`src/rtl/toll_pkg.sv`:
```
// toll_pkg: shared types and constants for the toll-lane controller family.
// Holds the coin values, the cents type and the lane state enum.
package toll_pkg;

    localparam int unsigned NICKEL_C   = 5;
    localparam int unsigned DIME_C     = 10;
    localparam int unsigned QUARTER_C  = 25;

    localparam int unsigned COIN_SUM_W = 6;

    typedef logic [7:0]            cents_t;
    typedef logic [COIN_SUM_W-1:0] coin_sum_t;

    typedef enum logic [1:0] {
        IDLE,
        COLLECT,
        OPEN,
        VIOLATE
    } toll_state_t;

endpackage

```
`src/rtl/toll_coin_sum.sv`:
```
// toll_coin_sum: combinational value of the coins accepted in one cycle.
// Every coin line asserted in the same cycle is counted, giving 0..40 cents.
module toll_coin_sum
    import toll_pkg::*;
(
    input  logic      N,
    input  logic      D,
    input  logic      Q,
    output coin_sum_t coin_sum
);

    assign coin_sum = (N ? coin_sum_t'(NICKEL_C)  : '0)
                    + (D ? coin_sum_t'(DIME_C)    : '0)
                    + (Q ? coin_sum_t'(QUARTER_C) : '0);

endmodule

```
`src/rtl/toll_controller.sv`:
```
// toll_controller: one-lane toll booth sequencer.
// Detects a car, accumulates coin credit, opens the gate once the toll is
// covered and raises a timed alarm when a car leaves without paying.
// Optional change output is enabled by defining TOLL_CHANGE_EN.
module toll_controller
    import toll_pkg::*;
#(
    parameter int unsigned TOLL_CENTS   = 35,
    parameter int unsigned ALARM_CYCLES = 16
) (
    input  logic   clk,
    input  logic   rst_n,
    input  logic   car_arrive,
    input  logic   car_exit,
    input  logic   N,
    input  logic   D,
    input  logic   Q,
    output logic   Paid,
    output logic   Stop,
    output cents_t credit,
    output logic   alarm
`ifdef TOLL_CHANGE_EN
    ,
    output cents_t change,
    output logic   change_valid
`endif
);

    localparam int unsigned ALARM_W = (ALARM_CYCLES > 1) ? $clog2(ALARM_CYCLES) : 1;
    localparam cents_t TOLL_C = cents_t'(TOLL_CENTS);
    localparam logic [ALARM_W-1:0] ALARM_LOAD = ALARM_W'(ALARM_CYCLES - 1);

    toll_state_t        state_q, state_d;
    cents_t             credit_q, credit_d;
    logic [ALARM_W-1:0] alarm_cnt_q, alarm_cnt_d;

    coin_sum_t coin_sum;
    cents_t    credit_sum;
    logic      go_open;
    logic      go_violate;
    logic      alarm_done;

    toll_coin_sum u_coin_sum (
        .N        (N),
        .D        (D),
        .Q        (Q),
        .coin_sum (coin_sum)
    );

    // Credit never overflows: credit stays below the toll (<= 215) while collecting.
    assign credit_sum = credit_q + cents_t'(coin_sum);
    assign go_open    = (state_q == COLLECT) && !car_exit && (credit_sum >= TOLL_C);
    assign go_violate = (state_q == COLLECT) && car_exit;
    assign alarm_done = (alarm_cnt_q == '0);

    // State, credit and alarm counter registers; reset closes the gate at once.
    always_ff @(posedge clk or negedge rst_n) begin
        if (!rst_n) begin
            state_q     <= IDLE;
            credit_q    <= '0;
            alarm_cnt_q <= '0;
        end else begin
            state_q     <= state_d;
            credit_q    <= credit_d;
            alarm_cnt_q <= alarm_cnt_d;
        end
    end

    // Next-state logic; an exit while collecting wins over any coin that cycle.
    always_comb begin
        state_d = state_q;
        case (state_q)
            IDLE:    if (car_arrive) state_d = COLLECT;
            COLLECT: begin
                if (go_violate)   state_d = VIOLATE;
                else if (go_open) state_d = OPEN;
            end
            OPEN:    if (car_exit) state_d = IDLE;
            VIOLATE: if (alarm_done) state_d = IDLE;
            default: state_d = IDLE;
        endcase
    end

    // Credit accumulation and alarm countdown for the current transaction.
    always_comb begin
        credit_d    = credit_q;
        alarm_cnt_d = alarm_cnt_q;
        case (state_q)
            COLLECT: begin
                if (go_violate) alarm_cnt_d = ALARM_LOAD;
                else            credit_d    = credit_sum;
            end
            OPEN: begin
                if (car_exit) credit_d = '0;
            end
            VIOLATE: begin
                if (alarm_done) credit_d    = '0;
                else            alarm_cnt_d = alarm_cnt_q - ALARM_W'(1);
            end
            default: ;
        endcase
    end

    // Lane outputs decoded from the registered state, so Paid is glitch-free.
    always_comb begin
        Paid   = (state_q == OPEN);
        Stop   = (state_q != OPEN);
        alarm  = (state_q == VIOLATE);
        credit = credit_q;
    end

`ifdef TOLL_CHANGE_EN
    cents_t change_q, change_d;
    logic   change_valid_q, change_valid_d;

    // Change register; the amount is held until the next paid car or reset.
    always_ff @(posedge clk or negedge rst_n) begin
        if (!rst_n) begin
            change_q       <= '0;
            change_valid_q <= 1'b0;
        end else begin
            change_q       <= change_d;
            change_valid_q <= change_valid_d;
        end
    end

    // Overpayment is computed on the cycle the gate is about to open.
    always_comb begin
        change_d       = change_q;
        change_valid_d = 1'b0;
        if (go_open) begin
            change_d       = credit_sum - TOLL_C;
            change_valid_d = 1'b1;
        end
    end

    assign change       = change_q;
    assign change_valid = change_valid_q;
`endif

endmodule

```
`config.mk`:
```
export PLATFORM = ihp-sg13g2
export DESIGN_NAME = toll_controller
export DESIGN_NICKNAME = d
export VERILOG_FILES = /design/src/rtl/toll_pkg.sv /design/src/rtl/toll_coin_sum.sv /design/src/rtl/toll_controller.sv
export SDC_FILE = /design/constraint.sdc
export NUM_CORES = 1
export LEC_CHECK = 0
export ABC_AREA = 1
export CORE_AREA = 22 22 85 88
export DETAILED_ROUTE_END_ITERATION = 10
export DIE_AREA = 0 0 107 110
export DONT_BUFFER_PORTS = 1
export SLEW_MARGIN = 40
export SYNTH_ARGS = -nofsm -noshare
export SYNTH_HDL_FRONTEND = slang
export SYNTH_SLANG_ARGS = --single-unit
export TNS_END_PERCENT = 50
```
`constraint.sdc`:
```
create_clock -name clk -period 3 [get_ports clk]
set_clock_uncertainty 0.1 [all_clocks]
set_input_delay 0.3 -clock clk [delete_from_list [all_inputs] [get_ports clk]]
set_output_delay 0.3 -clock clk [all_outputs]
set_load 0.02 [all_outputs]
```
# --- After elaboration in Yosys (flattened, before gate mapping) ---
# Cells that the tools add are included.
word_totals:
  register_bits: 14
  inputBits: 7
classes:
  addsub: 4
  magnitude_cmp: 1
  n_eq_ne: 11
  muxes: 16
  n_reduce_logical: 11
op_table:
  columns: ["cell", "count"]
  rows:
  - ["$mux 8", 3]
  - ["$pmux 8 s3", 1]
  - ["$add 6x6->6", 2]
  - ["$mux 4", 3]
  - ["$ne 2x2->1 const B", 6]
  - ["$mux 2", 5]
  - ["$add 8x6->8", 1]
  - ["$ge 8x6->1 const B", 1]
  - ["$pmux 2 s4", 1]
  - ["$pmux 4 s2", 1]
  - ["$reduce_and 4->1", 2]
  - ["$mux 5", 1]
  - ["$eq 2x2->1 const B", 2]
  - ["$logic_not 4->1", 1]
  - ["$sub 4x1->4 const B", 1]
  - ["$logic_and 1x1->1", 3]
  - ["$mux 3", 1]
  - ["$ne 3x3->1 const B", 1]
  - ["$reduce_and 3->1", 1]
  - ["$reduce_bool 3->1", 1]
  - ["$eq 2x1->1 const B", 1]
  - ["$logic_not 2->1", 1]
  - ["$ne 2x1->1 const B", 1]
  - ["$reduce_bool 2->1", 1]
  - ["$logic_not 1->1", 1]

# --- Depth between registers and ports, before layout ---
# Gate-level depths: netlist of the first run.
depth:
  depth_word: 9
  depth_mapped: 23

# --- Modules after synthesis ---
# Synthesis of the first run repeated with hierarchy kept, for this count alone.
unflattened:
  hier_cells: 134
  area_unflattened_um2: 1741.7
modules_own_cells:
  columns: ["module", "instances", "cells_per_inst", "area_per_inst_um2", "seq_area_each_um2"]
  rows:
  - ["toll_controller", 1, 119, 1607.5, 685.8]
  - ["toll_coin_sum", 1, 15, 134.3, 0.0]

# --- Worst setup path before layout of the first run ---
# No wires, ideal clock.
synth_path:
  kind: "input to register"
  start: "input port Q"
  end: "register state_q[1]"
  setup_ns: 0.117
  arrival_ns: 1.414
  path_slack_ns: 1.369
  stages: 22
  n_path_buf: 1
  path_cell_list: "buf_8 nand2_2 nand2_2 nor2_2 nor2_1 nor2_2 inv_1 o21ai_1 nand2_2 nand2_2 nand2_2 nand2_2 nand2_2 nand2_2 nand2_2 nand2_2 nand2_1 nand2b_2 nand2_2 nand2_2 nand3_1 nand2b_2"
synth_between:
  elab_chain_len: 7
synth_rtl:
  columns: ["item", "line", "rtl"]
  rows:
  - ["start, declared", "toll_controller.sv:17", "input logic Q,"]
  - ["$mux 5", "toll_coin_sum.sv:14", "+ (Q ? coin_sum_t'(QUARTER_C) : '0);"]
  - ["$add 6x6->6", "toll_coin_sum.sv:14", null]
  - ["$add 8x6->8", "toll_controller.sv:51", "assign credit_sum = credit_q + cents_t'(coin_sum);"]
  - ["$ge 8x6->1", "toll_controller.sv:52", "assign go_open = (state_q == COLLECT) && !car_exit && (credit_sum >= TOLL_C);"]
  - ["$logic_and 1x1->1", "toll_controller.sv:52", null]
  - ["$ne 3x3->1 (no line)", null, null]
  - ["$reduce_and 4->1 (no line)", null, null]
  - ["end signal, assigned", "toll_controller.sv:63", "state_q <= state_d;"]
  - ["end, declared", "toll_controller.sv:33", "toll_state_t state_q, state_d;"]
# Every way passes these cells.
# A chain may end at the register's enable or synchronous reset.

# --- Worst setup path after layout of the first run ---
layout_path:
  start: "register credit_q[0] (netlist: credit[0])"
  end: "register state_q[1]"
layout_between:
  elab_chain_len: 5
layout_rtl:
  columns: ["item", "line", "rtl"]
  rows:
  - ["start, declared", "toll_controller.sv:34", "cents_t credit_q, credit_d;"]
  - ["start signal, assigned", "toll_controller.sv:64", "credit_q <= credit_d;"]
  - ["$add 8x6->8", "toll_controller.sv:51", null]
  - ["$ge 8x6->1", "toll_controller.sv:52", null]
  - ["$logic_and 1x1->1", "toll_controller.sv:52", null]
  - ["$ne 3x3->1 (no line)", null, null]
  - ["$reduce_and 4->1 (no line)", null, null]
# Every way passes these cells.

==> impl_metrics.json, run 1 <==
{
  "cts_tree": "done",
  "status": "finished clean",
  "antenna_left": 0,
  "num-nets-final": 150,
  "drt_wl_total_mm": 2.973,
  "grt_max_degree": 15,
  "reg2reg_from": "credit[0]$_DFFE_PN0P_",
  "core_mm2": 0.004041,
  "hp-class": "in2async",
  "max-cap-violations": 0,
  "grt_setup_unrepaired": "false",
  "route.detailed.drc": 0,
  "io_pins": 18,
  "startpoint_type": "flop",
  "finalCriticalPeriod_ns": 1.566,
  "port-buffer-count": 0,
  "ir_drop_uv": 2208,
  "clk_latency_ns": 0.18,
  "clkPwrFrac": 0.078,
  "critical_path_class": "reg2reg",
  "synth-xor-area-share": 0.04944,
  "synth_seq_cells": 14,
  "synth.avg_cell_area_um2": 12.67,
  "cts_hold_buf": 0,
  "rr_worst_depth": 16,
  "critical_path.max_fanout": 4,
  "nWellTaps": 0,
  "routed_via_density": 5.766,
  "drv_slew": 0,
  "drt-initial-drc-count": 43,
  "n_antenna_cell": 0,
  "arrival_ns": 1.53,
  "p_seq_frac": 0.537,
  "place_area_mm2": 0.001738,
  "grt.total_usage": 0.03774,
  "grt_pass1_vias": 837,
  "clockBufferDepth": 2,
  "p_int_mw": 0.4566,
  "synth_comb_area_leader": "simple AND/OR/NAND/NOR gates",
  "required_ns": 2.96,
  "grt_pass1_wl_mm": 4.881,
  "place_congestion": 0.5069,
  "hold_viol_final": 0,
  "clkTransAtPathRegs_ns": 0.08,
  "wire_per_inst_um": 21.09,
  "pwr-share-comb": 0.385,
  "cellPowerDensity_mw_per_mm2": 413.8,
  "cp-end-kind": "flop",
  "grtUsagemetal4": 0,
  "via_count": 813,
  "cts_resized": 0,
  "post-dp-hpwl_mm": 2.481,
  "drive_gt1_frac": 0.1702,
  "syn_area_mm2": 0.001762,
  "cts_max_level": 1,
  "syn_inst": 139,
  "cts_buffers": 3,
  "worstReg2RegEnd": "state_q[1]$_DFFE_PN0P_",
  "dieArea_mm2": 0.01177,
  "clock-root-buffer": "buf_2",
  "drv_fanout": 0,
  "period_share": 0.5221,
  "synth_warnings": 1,
  "synth_compound_area_frac": 0.1050,
  "area_growth_pct": 0.2059,
  "top_usage_layer": "Metal2",
  "tns_ns": 0,
  "slew_headroom": 0.8722,
  "grtUsagemetal2": 0.08987,
  "p_leak_nw": 145.8,
  "grtUsagemetal3": 0.06369,
  "final_cell_area_mm2": 0.001765,
  "initial_core_util": 0.4360,
  "grt_antenna_before_repair": 0,
  "rows": 17,
  "r2r_slack_ns": 1.43,
  "die_h_um": 110,
  "synth_seq_area_share": 0.3893,
  "ys_types": 19,
  "cts_setup_buffers": 0,
  "dr.pass1.iters": 4,
  "pre_cts_slack_ns": 1.285,
  "die_x_um": 107,
  "synth-simple-area-share": 0.3677,
  "synthesis.nets": 146,
  "p_switching_mw": 0.2737,
  "gr-total-overflow": 0,
  "cts.sinks": 14,
  "finalSetupViolations": 0,
  "max_freq_ghz": 0.6385,
  "worst_slew_pin_slew_ns": 0.3204,
  "netSwitchingFraction": 0.3747,
  "worst_slack_ns": 1.434,
  "synthMuxAreaShare": 0
}
==> synth_stat cells (all sizes together) <==
cell | instances | share of area
inv | 24 | 0.075
a22oi | 2 | 0.012
and2 | 2 | 0.010
o21ai | 17 | 0.088
buf | 1 | 0.013
a21oi | 1 | 0.0051
nand2 | 38 | 0.19
xnor2 | 4 | 0.033
dfrbpq | 14 | 0.39
nor3 | 2 | 0.010
nor2 | 17 | 0.076
nand2b | 3 | 0.022
nand3 | 11 | 0.057
nor2b | 1 | 0.0051
xor2 | 2 | 0.016
==> cells in the final DEF (no fill, tap or decap), drive strengths merged <==
cell    instances
nand2          38
inv            24
o21ai          17
nor2           17
dfrbpq         14
nand3          11
xnor2           4
buf             3
nand2b          3
xor2            2
nor3            2
and2            2
a22oi           2
nor2b           1
a21oi           1
==> worst max-delay path by stage <==
| stage | startpoint | end | slack, ns | cells after the start |
|---|---|---|---|---|
| 6_report | credit[0]$_DFFE_PN0P_ | state_q[1]$_DFFE_PN0P_ | 1.43 | 16 |
| 5_1_grt | credit[0]$_DFFE_PN0P_ | state_q[1]$_DFFE_PN0P_ | 1.26 | 16 |
| 4_1_cts | credit[0]$_DFFE_PN0P_ | state_q[1]$_DFFE_PN0P_ | 1.43 | 16 |
| 3_5_place_dp | Q | state_q[1]$_DFFE_PN0P_ | 1.28 | 19 |
| 3_3_place_gp | Q | state_q[1]$_DFFE_PN0P_ | 1.32 | 17 |
| 2_1_floorplan | Q | state_q[1]$_DFFE_PN0P_ | 1.37 | 22 |
==> critical path, cell delays in order (launching register included) <==
cell,delay [ns]
dfrbpq_1,0.28
nand2_1,0.10
o21ai_1,0.16
nand2_2,0.08
nand2_2,0.06
nand2_2,0.06
nand2_2,0.04
nand2_2,0.06
nand2_2,0.04
nand2_2,0.08
nand2_2,0.05
nand2_1,0.07
nand2b_2,0.05
nand2_2,0.06
nand2_2,0.06
nand3_1,0.08
nand2b_2,0.04
==> registers in the layout (all words and copies together) (netlist names) <==
signal,flops
credit,8
alarm_cnt_q,4
state_q,2
==> cells by family after synthesis <==
kind of cell,count (synthesis)
and+or+nand+nor,74
buffers and inverters,25
AOI/OAI and AO/OA,20
DFF,14
xor gates and xnor gates,6
==> power by group through the flow <==
stage | Clock, mW | Combinational (mW) | Sequential [mW]
after detailed placement | 0 | 0.280 | 0.402
after global placement | 0 | 0.271 | 0.400
after CTS | 0.0578 | 0.283 | 0.396
after floorplan | 0 | 0.236 | 0.387
final | 0.0569 | 0.281 | 0.392
after global routing | 0.0656 | 0.323 | 0.401
==> cell type report <==
class | instances | area [um2]
sequential | 14 | 685.8
clock buffer | 3 | 27.22
fill | 268 | 2275
inverter | 24 | 132.5
multi-input combinational | 100 | 919.9
==> per-layer routing <==
metal   up-vias  wire (um)
Metal5        -          0
Metal1      448          -
Metal3        8       1355
Metal4        0         29
Metal2      357       1589
==> stage by stage <==
step	utilization	std cells	hold slack (ns)	total power, mW
2_1_floorplan	-	139	0.1709	0.6224
5_1_grt	0.4369	141	0.09995	0.7897
4_1_cts	0.4369	141	0.1176	0.7360
6_report	0.4369	141	0.1133	0.7305
3_5_place_dp	0.4302	138	0.1865	0.6820
3_3_place_gp	0.4302	138	0.1824	0.6718
Power figures use the tool's default switching activity.
==> run 2, diff against run 1 <==
==> constraint.sdc (replaced) <==
create_clock -name clk -period 1.4 [get_ports clk]
set_clock_uncertainty 0.1 [all_clocks]
set_input_delay 0.14 -clock clk [delete_from_list [all_inputs] [get_ports clk]]
set_output_delay 0.14 -clock clk [all_outputs]
set_load 0.02 [all_outputs]
==> impl_metrics.json, run 2 (synthesis gave the netlist of run 1 again) <==
{
  "status": "finished with violations",
  "critical_path_class": "reg2reg",
  "via_count": 992,
  "nFillCells": 244,
  "clk_latency_ns": 0.18,
  "rows": 17,
  "finalCriticalPeriod_ns": 1.422,
  "dieArea_mm2": 0.01177,
  "worst_slew_pin_slew_ns": 0.2217,
  "drt-initial-drc-count": 69,
  "initial_core_util": 0.4360,
  "ff_latch_area_um2": 689.5,
  "cts_tree": "done",
  "clkTransAtPathRegs_ns": 0.08,
  "worst_slack_ns": -0.02186,
  "route.detailed.drc": 0,
  "top_usage_layer": "Metal2",
  "core_mm2": 0.004041,
  "cts_buffers": 3,
  "num-nets-final": 196,
  "period_share": 1.016,
  "grt_antenna_before_repair": 0,
  "grtUsagemetal3": 0.06847,
  "cts_max_level": 1,
  "post-dp-hpwl_mm": 2.655,
  "io_pins": 18,
  "antenna_left": 0,
  "p_total_mw": 1.781,
  "most-common-layout-cells": "buf_1, inv_1, nand2_1",
  "critical_path.max_fanout": 3,
  "tns_ns": -0.02186,
  "finalSetupViolations": 1,
  "startpoint_type": "flop",
  "grtUsagemetal2": 0.1103,
  "max-cap-violations": 0,
  "grt_pass1_wl_mm": 5.695,
  "clock-root-buffer": "buf_2",
  "dr.pass1.iters": 4,
  "violations": "setup timing",
  "grt_max_degree": 15,
  "required_ns": 1.37,
  "multi_input_area_um2": 939.9,
  "drv_slew": 0,
  "p_leak_nw": 127.4,
  "ir_drop_uv": 8024,
  "slew_headroom": 0.9116,
  "grt_setup_unrepaired": "true",
  "final_common_cell": "buf_1",
  "hp-class": "in2reg",
  "n_antenna_cell": 0,
  "hold_viol_final": 0,
  "wire_per_inst_um": 18.36,
  "cts.sinks": 14,
  "grt_pass1_vias": 1040,
  "arrival_ns": 1.39,
  "port-buffer-count": 0,
  "cellPowerDensity_mw_per_mm2": 827.5,
  "max_freq_ghz": 0.7033,
  "cp-end-kind": "flop",
  "drt_wl_total_mm": 3.434,
  "largest_register_ffs": 8,
  "grtUsagemetal4": 0,
  "area_growth_pct": 22.14,
  "die_x_um": 107,
  "drv_fanout": 0,
  "die_h_um": 110,
  "drive_gt1_frac": 0.1818,
  "grt.total_usage": 0.04358,
  "gr-total-overflow": 0,
  "routed_via_density": 5.305,
  "clockBufferDepth": 2,
  "place_congestion": 0.5070,
  "nWellTaps": 0
}
-- run 2: cell count changes in the layout (fill, tap and decap cells not counted), sizes merged --
cell,previous run,this run
buf,3,47
dlygate4sd3,0,2
-- run 2: routing by layer --
layer   part of all wire  routed length [um]
Metal5                 0                   0
Metal3              0.43                1481
Metal4             0.022                  75
Metal2              0.55                1877
-- run 2: power breakdown --
part           switching, mW  total [mW]  internal [mW]
registers             0.0632       0.793          0.729
logic                  0.529       0.863          0.334
clock network         0.0811       0.125         0.0434
-- run 2: critical path, cell delays in order, from the launching register on --
cell	delay, ns
dfrbpq_2	0.21
nor3_2	0.12
o21ai_1	0.11
buf_1	0.09
xnor2_1	0.11
nand2_1	0.09
nor2_1	0.07
nand2_1	0.06
nand3_1	0.05
nand2_1	0.07
nor2_2	0.06
nand2_2	0.07
nand2_2	0.04
nand2_2	0.04
nand2_1	0.03
-- run 2: cell type report --
class,instances,area share
Clock buffer,3,0.01265
Inverter,24,0.06492
Multi-Input combinational cell,100,0.4368
Sequential cell,14,0.3204
Timing Repair Buffer,46,0.1653
-- run 2: stage by stage --
step	utilization	setup slack, ns	hold slack (ns)	area (um2)	instances
6_report	0.5326	-0.02186	0.07902	2152	187
3_5_place_dp	0.4841	-0.1031	0.1459	1956	168
4_1_cts	0.5222	-0.001880	0.08092	2110	184
2_1_floorplan	-	-0.07106	0.1370	1762	139
3_3_place_gp	0.4841	-0.06622	0.1464	1956	168
5_1_grt	0.5326	-0.1865	0.07825	2152	187
-- run 2: worst paths after layout --
path	startpoint	endpoint	slack (ns)	depth (start not counted)
max in group asynchronous	rst_n	credit[2]$_DFFE_PN0P_	0.58	2
min in group asynchronous	rst_n	state_q[0]$_DFFE_PN0P_	0.55	2
hold reg to reg	alarm_cnt_q[2]$_DFFE_PN0P_	alarm_cnt_q[2]$_DFFE_PN0P_	0.21	2
hold / removal	car_exit	state_q[1]$_DFFE_PN0P_	0.08	2
setup / recovery	credit[1]$_DFFE_PN0P_	state_q[0]$_DFFE_PN0P_	-0.02	14
setup reg to reg	credit[1]$_DFFE_PN0P_	state_q[0]$_DFFE_PN0P_	-0.02	14
-- run 2: repair_timing --
item                                    CTS  global route
setup buffers                            11             1
hold endpoints to repair                 15             0
hold buffers                              2             0
endpoints found under the setup margin    2             6
pin swaps                                 9             6
gates resized for setup                   4             7
==> run 3, diff against run 2 <==
--- a/config.mk
+++ b/config.mk
@@ -10,6 +10,7 @@
 export DETAILED_ROUTE_END_ITERATION = 10
 export DIE_AREA = 0 0 107 110
 export DONT_BUFFER_PORTS = 1
+export SETUP_SLACK_MARGIN = 0.5
 export SLEW_MARGIN = 40
 export SYNTH_ARGS = -nofsm -noshare
 export SYNTH_HDL_FRONTEND = slang
==> impl_metrics.json, run 3 (synthesis gave the netlist of run 1 again) <==
{
  "ff_latch_area_um2": 693.1,
  "multi_input_area_um2": 981.6,
  "post-dp-hpwl_mm": 2.659,
  "core_mm2": 0.004041,
  "place_area_mm2": 0.001960,
  "place_congestion": 0.5066,
  "p_total_mw": 1.897,
  "slew_headroom": 0.9283,
  "worst_slack_ns": -0.01707,
  "whs_ns": 0.01447,
  "rows": 17,
  "grt_antenna_before_repair": 0,
  "drv_slew": 0,
  "pre_cts_slack_ns": -0.1269,
  "startpoint_type": "flop",
  "finalCriticalPeriod_ns": 1.417,
  "drt-initial-drc-count": 64,
  "grt_pass1_wl_mm": 6.213,
  "violations": "setup timing",
  "finalSetupViolations": 2,
  "dr.pass1.iters": 4,
  "route.detailed.drc": 0,
  "die_x_um": 107,
  "dieArea_mm2": 0.01177,
  "grt_setup_unrepaired": "true",
  "placed_cells": 168,
  "largest_register_ffs": 8,
  "grt.total_usage": 0.04672,
  "gr-total-overflow": 0,
  "fin_cells": 202,
  "grt_max_degree": 15,
  "cellPowerDensity_mw_per_mm2": 823.1,
  "hold_viol_final": 0,
  "final_common_cell": "buf_1",
  "cts_tree": "done",
  "wirelength_metal2_mm": 2.015,
  "p_leak_nw": 119.9,
  "drv_fanout": 0,
  "hp-class": "in2reg",
  "period_share": 1.012,
  "antenna_left": 0,
  "die_h_um": 110,
  "nWellTaps": 0,
  "clock-root-buffer": "buf_2",
  "max-cap-violations": 0,
  "r2r_slack_ns": -0.02,
  "via_count": 1041,
  "drt_wl_total_mm": 3.713,
  "critical_path.max_fanout": 4,
  "clockBufferDepth": 2,
  "arrival_ns": 1.38,
  "critical_path_class": "reg2reg",
  "initial_core_util": 0.4360,
  "cts_buffers": 3,
  "area_growth_pct": 30.79,
  "port-buffer-count": 0,
  "routed-wl-metal4_um": 200,
  "required_ns": 1.36,
  "ir_drop_uv": 11250,
  "cts_max_level": 1,
  "cp-end-kind": "flop",
  "clk_latency_ns": 0.17,
  "n_antenna_cell": 0,
  "clkTransAtPathRegs_ns": 0.08,
  "cts.sinks": 14,
  "nFillCells": 236,
  "wire_per_inst_um": 18.38,
  "most-common-layout-cells": "buf_1, nand2_2, inv_1",
  "routed_via_density": 5.153,
  "final_cell_area_mm2": 0.002304,
  "grt_pass1_vias": 1086,
  "io_pins": 18,
  "max_freq_ghz": 0.7057,
  "status": "finished with violations",
  "num-nets-final": 211,
  "worst_slew_pin_slew_ns": 0.1799,
  "drive_gt1_frac": 0.2673,
  "dr_wl_metal3_mm": 1.497
}
[run 3: cell types whose count changed in the layout (fill, tap and decap cells not counted), sizes merged]
cell and change:
dlygate4sd3 -1, buf +16
[run 3: layout make-up]
class                      count  share of cell area
timing repair buffer          61              0.2000
inverter                      24             0.06142
multi-input combinational    100              0.4260
clock buffer                   3             0.01181
sequential                    14              0.3008
[run 3: final timing paths]
check	startpoint	to	cells past startpoint
hold / removal	car_exit	alarm_cnt_q[3]$_DFFE_PN0P_	2
setup / recovery	credit[0]$_DFFE_PN0P_	state_q[0]$_DFFE_PN0P_	16
min in group asynchronous	rst_n	state_q[0]$_DFFE_PN0P_	2
max in group asynchronous	rst_n	alarm_cnt_q[0]$_DFFE_PN0P_	3
hold reg to reg	alarm_cnt_q[2]$_DFFE_PN0P_	alarm_cnt_q[2]$_DFFE_PN0P_	2
setup reg to reg	credit[0]$_DFFE_PN0P_	state_q[0]$_DFFE_PN0P_	16
[run 3: through the flow]
step / util / TNS, ns
4_1_cts: 0.5541 / -0.006605
3_3_place_gp: 0.4850 / -0.1185
2_1_floorplan: - / -0.1389
5_1_grt: 0.5703 / -0.4078
6_report: 0.5703 / -0.02043
3_5_place_dp: 0.4850 / -0.3097
[run 3: what timing repair did]
action	CTS	global route
endpoints found under the hold margin	14	0
pin swaps	15	11
hold buffers	1	0
gates resized for setup	21	11
setup buffers	24	4
endpoints found under the setup margin	16	25
[run 3: power by group]
group	internal [mW]	switching, mW
combinational	0.390	0.570
sequential	0.736	0.0791
clock	0.0433	0.0777
total	1.17	0.727
[run 3: critical path, stage by stage, from the launching register on]
cell	delay [ns]
dfrbpq_2	0.21
nand2_2	0.05
o21ai_1	0.16
nand2_2	0.07
nand2_2	0.05
nand2_2	0.05
nand2_2	0.04
nand2_2	0.06
nand2_2	0.04
nand2_2	0.07
nand2_2	0.05
nand3_1	0.10
nand2_2	0.06
nand2_2	0.07
nand2_2	0.04
nand2_2	0.05
nand2_2	0.03
[run 3: layer usage]
layer | track usage | vias to the layer above | part of all wire
Metal5 | 0 | - | 0
Metal4 | 0.002451 | 0 | 0.054
Metal3 | 0.07070 | 34 | 0.40
Metal2 | 0.1193 | 433 | 0.54
Metal1 | - | 574 | -
